### config.mk
export PLATFORM = ihp-sg13g2
export DESIGN_NAME = fifo_wptr_full
export DESIGN_NICKNAME = d
export VERILOG_FILES = /design/src/rtl/fifo_wptr_full.sv
export SDC_FILE = /design/constraint.sdc
export NUM_CORES = 1
export LEC_CHECK = 0
export BUFFER_PORTS_ARGS = -buffer_cell sg13g2_buf_2
export CAP_MARGIN = 10
export CORE_MARGIN = 24
export CORE_UTILIZATION = 45
export CTS_CLUSTER_SIZE = 5
export DETAILED_ROUTE_END_ITERATION = 10
export GPL_TIMING_DRIVEN = 0
export PLACE_DENSITY = 0.79
export SETUP_SLACK_MARGIN = 0.4
export SYNTH_ARGS = -nofsm -noshare
export SYNTH_HDL_FRONTEND = slang
export SYNTH_SLANG_ARGS = --single-unit
### constraint.sdc
create_clock -name i_wclk -period 1.7 [get_ports i_wclk]
set_input_delay 0.255 -clock i_wclk [delete_from_list [all_inputs] [get_ports i_wclk]]
set_output_delay 0.255 -clock i_wclk [all_outputs]
set_load 0.01 [all_outputs]
### src/rtl/fifo_wptr_full.sv
// ---------------------------------------------------------------------------
// fifo_wptr_full
//
// Write-side pointer and full-flag controller for an asynchronous FIFO.
// Lives entirely in the write clock domain. It brings the read side's Gray
// read pointer across with a plain flop chain, keeps the binary write
// pointer, exports the Gray write pointer to the read side, and produces a
// registered full flag, a conservative fill level and an overflow pulse.
//
// Optional feature macro: WPTR_AFULL_EN
//   When defined, adds the registered almost-full output o_wafull, which is
//   high whenever the write-side level is at or above AFULL_THRESH.
//   When undefined, o_wafull and its logic are absent and AFULL_THRESH only
//   takes part in the parameter legality check.
//
// Parameters:
//   ADDR_WIDTH   - FIFO address bits, depth = 2**ADDR_WIDTH (>= 2)
//   SYNC_STAGES  - flops in the read-pointer synchronizer chain (>= 2)
//   AFULL_THRESH - almost-full level, 1 .. 2**ADDR_WIDTH-1
//
// Ports:
//   i_wclk   - write-domain clock (only clock of this block)
//   i_wrst   - asynchronous active-high reset
//   i_winc   - write request for this cycle
//   i_rptr   - Gray read pointer from the read domain (asynchronous)
//   o_waddr  - binary RAM write address for the current write
//   o_wptr   - registered Gray write pointer, sent to the read domain
//   o_wfull  - registered full flag
//   o_wlevel - registered fill level seen from the write side
//   o_wovf   - one-cycle pulse when a write is attempted while full
//   o_wafull - registered almost-full flag (WPTR_AFULL_EN only)
// ---------------------------------------------------------------------------
module fifo_wptr_full #(
    parameter int ADDR_WIDTH   = 3,
    parameter int SYNC_STAGES  = 2,
    parameter int AFULL_THRESH = 6
) (
    input  logic                  i_wclk,
    input  logic                  i_wrst,
    input  logic                  i_winc,
    input  logic [ADDR_WIDTH:0]   i_rptr,
    output logic [ADDR_WIDTH-1:0] o_waddr,
    output logic [ADDR_WIDTH:0]   o_wptr,
    output logic                  o_wfull,
    output logic [ADDR_WIDTH:0]   o_wlevel,
    output logic                  o_wovf
`ifdef WPTR_AFULL_EN
    ,
    output logic                  o_wafull
`endif
);

    // Pointers carry one extra bit beyond the address so that "full" and
    // "empty" can be told apart when the address bits are equal.
    localparam int PW = ADDR_WIDTH + 1;

    // Parameter legality: stop elaboration on settings the pointer and
    // full-compare logic cannot support.
    if (ADDR_WIDTH < 2) begin : g_badAddrWidth
        $error("fifo_wptr_full: ADDR_WIDTH must be 2 or more");
    end
    if (SYNC_STAGES < 2) begin : g_badSyncStages
        $error("fifo_wptr_full: SYNC_STAGES must be 2 or more");
    end
    if ((AFULL_THRESH < 1) || (AFULL_THRESH > (2 ** ADDR_WIDTH) - 1)) begin : g_badAfullThresh
        $error("fifo_wptr_full: AFULL_THRESH must be in 1 .. 2**ADDR_WIDTH-1");
    end

    logic [PW-1:0] r_rq [SYNC_STAGES];
    logic [PW-1:0] w_rqSync;
    logic [PW-1:0] w_rbinSync;
    logic [PW-1:0] r_wbin;
    logic [PW-1:0] w_wbinNext;
    logic [PW-1:0] w_wgrayNext;
    logic [PW-1:0] w_fullCmp;
    logic [PW-1:0] w_levelNext;
    logic          w_wrOk;

    // Read-pointer synchronizer. A pure flop chain with nothing between the
    // stages: the Gray encoding guarantees at most one bit changes per read,
    // so any sampled value is either the old or the new pointer.
    always_ff @(posedge i_wclk or posedge i_wrst) begin
        if (i_wrst) begin
            for (int k = 0; k < SYNC_STAGES; k++) begin
                r_rq[k] <= '0;
            end
        end else begin
            r_rq[0] <= i_rptr;
            for (int k = 1; k < SYNC_STAGES; k++) begin
                r_rq[k] <= r_rq[k-1];
            end
        end
    end

    assign w_rqSync = r_rq[SYNC_STAGES-1];

    // Gray to binary: each binary bit is the XOR of all Gray bits at and
    // above it. Written as a reduction of a shifted copy so no bit of the
    // result depends on another bit of the same vector.
    always_comb begin
        w_rbinSync = '0;
        for (int i = 0; i < PW; i++) begin
            w_rbinSync[i] = ^(w_rqSync >> i);
        end
    end

    // Next write pointer. A write is only taken while not full; the binary
    // pointer wraps naturally at 2**PW, which keeps the level arithmetic
    // correct across the wrap.
    assign w_wrOk      = i_winc & ~o_wfull;
    assign w_wbinNext  = r_wbin + {{ADDR_WIDTH{1'b0}}, w_wrOk};
    assign w_wgrayNext = w_wbinNext ^ (w_wbinNext >> 1);

    // The FIFO is full when the next write pointer equals the synchronized
    // read pointer with its top two Gray bits inverted, i.e. exactly one lap
    // ahead. Using the current (stale) read pointer makes full pessimistic:
    // it can linger after a read but never clears early.
    assign w_fullCmp   = {~w_rqSync[PW-1:PW-2], w_rqSync[PW-3:0]};

    // Level uses the same next write pointer and the same synchronized read
    // pointer as the full compare, so full and level == depth always agree.
    assign w_levelNext = w_wbinNext - w_rbinSync;

    // Pointer, flag and level registers. The overflow pulse reflects a
    // request made against the registered full flag; such a write is
    // dropped and leaves no lasting state behind.
    always_ff @(posedge i_wclk or posedge i_wrst) begin
        if (i_wrst) begin
            r_wbin   <= '0;
            o_wptr   <= '0;
            o_wfull  <= 1'b0;
            o_wlevel <= '0;
            o_wovf   <= 1'b0;
        end else begin
            r_wbin   <= w_wbinNext;
            o_wptr   <= w_wgrayNext;
            o_wfull  <= (w_wgrayNext == w_fullCmp);
            o_wlevel <= w_levelNext;
            o_wovf   <= i_winc & o_wfull;
        end
    end

    // The RAM address is the low part of the registered binary pointer; it
    // names the slot the current write (if accepted) lands in.
    assign o_waddr = r_wbin[ADDR_WIDTH-1:0];

`ifdef WPTR_AFULL_EN
    localparam logic [PW-1:0] AFULL_LVL = PW'(AFULL_THRESH);

    // Almost-full follows the level with the same timing. Since the
    // threshold is below the depth, it stays high while full as well.
    always_ff @(posedge i_wclk or posedge i_wrst) begin
        if (i_wrst) begin
            o_wafull <= 1'b0;
        end else begin
            o_wafull <= (w_levelNext >= AFULL_LVL);
        end
    end
`endif

endmodule
---- Word level (Yosys, flattened, before mapping) ----
Cells that the tools add are included.
word-level totals
  word-level logic and storage cells ...... 19
  output and inout port bits .............. 13
  register bits after elaboration ......... 22
  input port bits ......................... 7
operators by class
  bitwise operators ....................... 5
  eq/ne operators ......................... 1
  $add $sub $neg .......................... 2
  reduce and logical (&&, ||, !) cells .... 4
operator list
  kind                                    number
  4-bit parity                            4
  4-bit by 1-bit adder with 4-bit output  1
  4-bit == test                           1
  4-bit subtractor                        1
  4-bit by 3-bit XOR with 4-bit output    1
  1-bit AND                               2
  2-bit NOT                               1
  1-bit NOT                               1

---- Longest topological paths before layout ----
Gate-level depths: netlist (run 1).
  depth in word-level cells ............... 5
  depth in mapped cells ................... 9
  mapped depth without buffers ............ 8

---- Worst setup path before layout (run 1) ----
OpenSTA, ideal clock, no wires.
  kind .................................... register to register
  start point ............................. register r_rq (netlist bit w_rqSync[3])
  end point ............................... register o_wlevel[3]
  setup slack ............................. 0.427 ns
  library setup time ...................... 0.125 ns
  stages on the path, launching flop included .. 9
  arrival ................................. 1.149 ns
  required time ........................... 1.575 ns
  clock period less this slack ............ 1.273 ns
  path buffers ............................ 1
  cells stage by stage .................... dfrbpq_1 > buf_8 > xor2_1 > and4_1 > nor4_2 > nand3_1 > mux2_1 > nand3_1 > xor2_1
on the way
  word-level cells in the longest chain between the ends .. 2
  elaborated cells on any way between the ends .. 5
  those cells by class .................... add/sub: 1; reduce/logical: 4
RTL lines
  what                             line  RTL
  start, declared                  69    logic [PW-1:0] r_rq [SYNC_STAGES];
  start signal, assigned by index  90    r_rq[k] <= r_rq[k-1];
  4-bit parity                     103   w_rbinSync[i] = ^(w_rqSync >> i);
  4-bit subtractor (*)             122   assign w_levelNext = w_wbinNext - w_rbinSync;
  net w_levelNext[3]               76    logic [PW-1:0] w_levelNext;
  end signal, assigned             138   o_wlevel <= w_levelNext;
  end, declared                    45    output logic [ADDR_WIDTH:0] o_wlevel,
Mark *: on every way through the listed nets, which the timed path passes. The rest lies on a longest branch.

---- Worst setup path after layout (run 1) ----
Ends and elaborated chain as after synthesis.

==> impl_results.md, run 1 <==
* Initial core utilization at 0.4777
* DP HPWL at around 2200 um
* Core ar. at 3832 sq um
* Iteration-0 DRC Markers at a little under 80
* Vias/cell at about 5.5
* Worst reg2reg path startpoint: w_rqSync[3]
* Max-fanout violation count at 0
* Gpl congestion at slightly above 0.5
* Antenna violations before repair at 0
* Top Ports at 20
* Unique masters post-synth at 28
* CP Class: register to register
* Pwr per Cell Area at ~850 nW/um^2
* Setup TNS at 0 ns
* Area leader, netlist: dfrbpq_1
* Crit Path Max Fanout at 8
* First drt pass iteration count at 4
* Minimum clock period at 1.331 ns
* Required @ worst endpoint at ~1.8 ns
* Tapcell Cnt at 0
* Area delta synth->final at 19.33%
* Final nets at around 140
* Clock sink count at 21
* Sequential area share after synthesis at 0.5619
* Most frequent cells in the layout: buf_2, dfrbpq_1, buf_1
* Die X at around 110 um
* R2R Path End: o_wlevel[3]
* FF-to-FF setup slack at about 0.37 ns
* Port-buffer cells at 19
* Hold_buf cts at 0
* Routed WL at between 2000 and 3000 um
* Die footprint at 12,500 sq um
* Worst R2R Path Depth at 9
* Area contributors post-synth: dfrbpq_1, xnor2_1, xor2_1
* # DRC at 0
* Crit. Startpoint: w_rqSync[3]
* Leakage at 115.5 nW
* Remaining antenna violation count at 0
* Final Skew at between 0.007 and 0.008 ns
* Hold Fails Final Rpt at 0
* Number of synthesized register bits at 21
* Mean Syn Cell Area at 19.69 sq um
* Wire length on Metal3 at ~1200 um
* CTS Buffer Depth at 2
* Mapped cell area at roughly 1800 sq um
* Via count at between 700 and 800
* Detailed-routed wire length on Metal4 at 65 um
* WP data arrival at around 1.4 ns
* TritonCTS Buffers at 5
* Period utilisation layout at 0.7829
* Worst setup SP type: register
* Grt ovf at 0
* Share of post-route cells with drive strength above 1 at 0.2519
* N_diodes at 0
* Worst hold path class: input pin to register
* CTS tree: built
* Die H at approximately 110 um
* Max-capacitance violation count at 0
* Worst setup path end: o_wlevel[3]
* Global Route Usage Sum at 0.03566
* RSZ-0062 raised after global routing: yes
* Routed Metal2 length at around 1700 um
* Commonest non-fill, non-tap cell in the layout: buf_2
* Vias in the first global route at around 740
* Synth Instances at 93
* Clock insertion delay at the later pin of the skew report at 0.20 ns
* Synthesis Warnings at 1
* Net Count, Synth at 100
* CTS H-Tree Depth at 2
* Max Fclk at roughly 750 MHz
* Worst hold margin at ~0.14 ns
* Headroom to the max-slew limit at 0.9005
* Global-route wire length before repair at about 4700 um
* Pin count of the biggest net entering global routing at 9
* Wire length per cell at ~22 um
* Final Max Tran Viols at 0
* Root buf cell: buf_2
* Status: completed
* Worst Setup End Kind: register
* Clock-pin slew on the worst setup and hold paths at roughly 0.070 ns
* Maximum VDD drop at between 4 and 5 mV
* Worst-Margin Slew at between 0.2 and 0.25 ns
* Row count at 16
* # setup viols final at 0
* Yosys top cell area share at 0.5619
-- worst max-delay path, cell delays in order (launching register included) --
cell and delay, ns:
dfrbpq_1 0.20, buf_8 0.08, xor2_1 0.17, nor4_1 0.09, nor4_2 0.14, nand3_1 0.10, buf_4 0.10, mux2_1 0.13
nand3_1 0.09, xor2_1 0.11
-- synth_stat cells --
cell type  number
xor2_1          5
a21oi_1         5
nand3_1         4
and3_1          1
buf_1           1
dfrbpq_1       21
nor2_2          1
nand4_1         1
or3_1           1
inv_1           5
and4_1          1
nor2_1          8
inv_2           1
a221oi_1        1
nor3_1          2
nor4_2          1
xnor2_1        13
mux2_1          2
nand2b_2        1
o21ai_1         3
nand3b_1        1
nor2b_2         1
and2_1          1
nand2b_1        1
nor4_1          2
nand2_1         6
nor2b_1         1
buf_8           2
-- state kept, by name, summed over array words and instances, names as in the netlist --
name and count:
o_wfull 1, o_wptr 4, r_rq 4, r_wbin 3, o_wlevel 4, o_wovf 1, w_rqSync 4
-- layer usage --
| layer | share of wire | up-vias | global-route usage |
|---|---|---|---|
| Metal5 | 0 | - | 0 |
| Metal4 | 0.022 | 0 | 0 |
| Metal3 | 0.42 | 12 | 0.05182 |
| Metal2 | 0.56 | 327 | 0.09628 |
| Metal1 | - | 405 | - |
-- what timing repair did --
item / in CTS / in global routing
setup buffers: 7 / 5
pin swaps: 5 / 2
gates resized for setup: 1 / 0
endpoints found under the setup margin: 1 / 3
-- worst min-delay path by stage --
stage	from	end	slack, ns	cells after the start
after floorplan	r_rq[4]	w_rqSync[0]	0.18	0
after CTS	i_rptr[0]	r_rq[4]	0.13	1
final	i_rptr[0]	r_rq[4]	0.14	1
after detailed placement	r_rq[7]	w_rqSync[3]	0.19	0
after global placement	r_rq[4]	w_rqSync[0]	0.18	0
after global routing	i_rptr[0]	r_rq[4]	0.10	1
-- per-stage QoR --
step / instances / worst slack (ns) / cell area (sq um) / total power, mW / utilization
after floorplan: 93 / 0.4266 / 1831 / 1.436 / -
after global placement: 112 / 0.3248 / 2003 / 1.613 / 0.5227
after detailed placement: 115 / 0.2558 / 2025 / 1.645 / 0.5284
after CTS: 130 / 0.3622 / 2146 / 1.859 / 0.5601
after global routing: 135 / 0.2515 / 2185 / 1.992 / 0.5701
final: 135 / 0.3691 / 2185 / 1.864 / 0.5701
-- kinds of logic after synthesis --
kind of cell              Yosys count  synth area share
xor gates and xnor gates           18            0.1427
and+or+nand+nor                    34            0.1794
DFF                                21            0.5619
muxes                               2           0.01982
buffers and inverters               9           0.04856
AOI/OAI and AO/OA                   9           0.04757
-- cell type report --
type                    instances  area (sq um)
clock inverters                 3         16.33
repair buffers                 34         290.3
flip-flops and latches         21          1031
fillers                       207          1647
clock buffers                   5         45.36
multi-input cells              63         713.1
plain buffers                   3         54.43
inverters                       6         34.47
-- report_power, final --
part | internal, mW | total, mW | switching [mW]
Sequential | 0.900 | 0.953 | 0.0530
Clock | 0.0640 | 0.167 | 0.103
Combinational | 0.377 | 0.745 | 0.368
Total | 1.34 | 1.86 | 0.524
Note: power is estimated with default switching activity, not from simulation.
==> inputs of run 2 (changes only) <==
Settings changed: PLACE_DENSITY 0.79 to 0.82.
Clock period 1.7 ns to 1.2 ns, I/O delays scaled along.
==> run 2 against run 1 <==
Net effect: the run now ends with setup timing unresolved; non-clock buffer count up 12; critical path depth unchanged; worst hold slack lost 0.074 ns; fmax decreased by 3.9%; wire length grew 10%; die area is the same.
==> impl_results.md, run 2 (synthesis gave the netlist of run 1 again) <==
* Placed cell area at 2034 sq um (was 2025 sq um)
* Worst hold margin at 0.06280 ns (was 0.1372 ns)
* Iteration-0 DRC Markers at 112 (was 78)
* Sw Share at 0.2895 (was 0.2810)
* Headroom to the max-slew limit at 0.9104 (was 0.9005)
* Worst-Margin Slew at 0.2247 ns (was 0.2496 ns)
* Setup TNS at -0.1927 ns (was 0 ns)
* Final Skew at 0.005954 ns (was 0.007641 ns)
* Maximum VDD drop at 6.386 mV (was 4.922 mV)
* Wire length on Metal3 at 1312 um (was 1247 um)
* Top Ports at 20 (unchanged)
* Row count at 16 (unchanged)
* Routed Metal2 length at 1868 um (was 1661 um)
* WP data arrival at 1.46 ns (was 1.41 ns)
* Pwr per Cell Area at 1203 nW/um^2 (was 853.4 nW/um^2)
* Sw Pwr at 0.8139 mW (was 0.5238 mW)
* Die H at 111.8 um (unchanged)
* N_diodes at 0 (unchanged)
* Port-buffer cells at 19 (unchanged)
* Detailed-routed wire length on Metal4 at 103 um (was 65 um)
* Pin count of the biggest net entering global routing at 9 (unchanged)
* Minimum clock period at 1.384 ns (was 1.331 ns)
* Worst setup SP type: register (unchanged)
* Final nets at 153 (was 141)
* Place WS at -0.2337 ns (was 0.2558 ns)
* DP HPWL at 2273 um (was 2246 um)
* Root buf cell: buf_2 (unchanged)
* Required @ worst endpoint at 1.28 ns (was 1.78 ns)
* Internal Power at 1.997 mW (was 1.340 mW)
* Gpl congestion at 0.5048 (was 0.5046)
* Hold Fails Final Rpt at 0 (unchanged)
* Vias/cell at 5.551 (was 5.511)
* Clk pwr share at 0.084 (was 0.090)
* Worst Setup End Kind: register (unchanged)
* Remaining antenna violation count at 0 (unchanged)
* Initial core utilization at 0.4777 (unchanged)
* Clock-pin slew on the worst setup and hold paths at 0.06 ns (was 0.07 ns)
* Die X at 111.8 um (unchanged)
* Hold_buf cts at 0 (unchanged)
* Finished Layout Cells at 147 (was 135)
* Worst hold path class: input pin to register (unchanged)
* First drt pass iteration count at 4 (unchanged)
* CTS H-Tree Depth at 2 (unchanged)
* Most frequent cells in the layout: buf_2, buf_1, dfrbpq_1 (was buf_2, dfrbpq_1, buf_1)
* Via count at 816 (was 744)
* Clock sink count at 21 (unchanged)
* # DRC at 0 (unchanged)
* Area delta synth->final at 27.65% (was 19.33%)
* Crit Path Max Fanout at 4 (was 8)
* Reg power frac at 0.485 (was 0.511)
* Max-fanout violation count at 0 (unchanged)
* TritonCTS Buffers at 5 (unchanged)
* Comb pwr share at 0.431 (was 0.399)
* Share of post-route cells with drive strength above 1 at 0.3946 (was 0.2519)
* # setup viols final at 2 (was 0)
* Wire length per cell at 22.33 um (was 22.03 um)
* CTS tree: built (unchanged)
* PnR worst setup slack at -0.1842 ns (was 0.3691 ns)
* Global-route wire length before repair at 5104 um (was 4730 um)
* Antenna violations before repair at 0 (unchanged)
* CP Class: register to register (unchanged)
* Global Route Usage Sum at 0.03832 (was 0.03566)
* Clock insertion delay at the later pin of the skew report at 0.19 ns (was 0.20 ns)
* Max Fclk at 722.4 MHz (was 751.4 MHz)
* Period utilisation layout at 1.154 (was 0.7829)
* Final Max Tran Viols at 0 (unchanged)
* Status: finished, violations left (was completed)
* Routed WL at 3283 um (was 2974 um)
* Die footprint at 12,500 sq um (unchanged)
* Final Cell Area at 2337 sq um (was 2185 sq um)
* RSZ-0062 raised after global routing: yes (unchanged)
* Vias in the first global route at 813 (was 735)
* Grt ovf at 0 (unchanged)
* CTS Buffer Depth at 2 (unchanged)
* Max-capacitance violation count at 0 (unchanged)
* Placed insts at 115 (unchanged)
* Leakage at 106.8 nW (was 115.5 nW)
* Commonest non-fill, non-tap cell in the layout: buf_2 (unchanged)
* Tapcell Cnt at 0 (unchanged)
* Violated checks: setup timing
* Core ar. at 3832 sq um (unchanged)
run 2: path summary, 6_finish.rpt:
| kind | startpoint | endpoint | slack [ns] | cells past startpoint |
|---|---|---|---|---|
| min in group asynchronous | i_wrst | w_rqSync[2] | 0.38 | 3 |
| min reg2reg | r_rq[4] | w_rqSync[0] | 0.20 | 0 |
| min | i_rptr[1] | r_rq[5] | 0.06 | 1 |
| max in group asynchronous | i_wrst | o_wovf | 0.53 | 4 |
| max reg2reg | w_rqSync[3] | o_wlevel[3] | -0.18 | 9 |
| max | w_rqSync[3] | o_wlevel[3] | -0.18 | 9 |
run 2: timing repair:
item | in CTS | in global routing
setup buffers | 15 | 9
pin swaps | 10 | 7
gates resized for setup | 8 | 11
hold endpoints to repair | 0 | 0
setup endpoints to repair | 11 | 15
run 2: critical path, stage by stage (launching register included):
cell	delay (ns)
dfrbpq_2	0.21
buf_8	0.07
xor2_1	0.19
nor4_2	0.08
nor4_2	0.13
nand3_1	0.12
buf_4	0.11
mux2_1	0.13
nand3_1	0.10
xor2_1	0.12
run 2: layer usage:
metal   track usage  vias up  share of wire
Metal4            0        0          0.031
Metal2       0.1016      367           0.57
Metal3      0.05706       18           0.40
Metal5            0        -              0
Metal1            -      431              -
run 2: cell type report:
cell class                 count  area, sq um
inverter                       6        39.92
clock inverter                 3        16.33
sequential                    21         1038
fill                         211         1495
timing repair buffer          46        393.7
buffer                         3        56.25
clock buffer                   5        45.36
multi-input combinational     63        747.5
run 2: power groups by stage:
stage	registers (mW)	logic [mW]	clock network, mW
finish	1.36	1.21	0.236
global placement	1.37	0.931	0
detailed placement	1.38	0.975	0
CTS	1.36	1.11	0.246
floorplan	1.41	0.643	0
global route	1.38	1.34	0.280
run 2: through the flow:
step	power, mW	utilization
after global placement	2.297	0.5251
after global routing	2.992	0.6098
after floorplan	2.048	-
after CTS	2.713	0.5857
final	2.811	0.6098
after detailed placement	2.351	0.5308
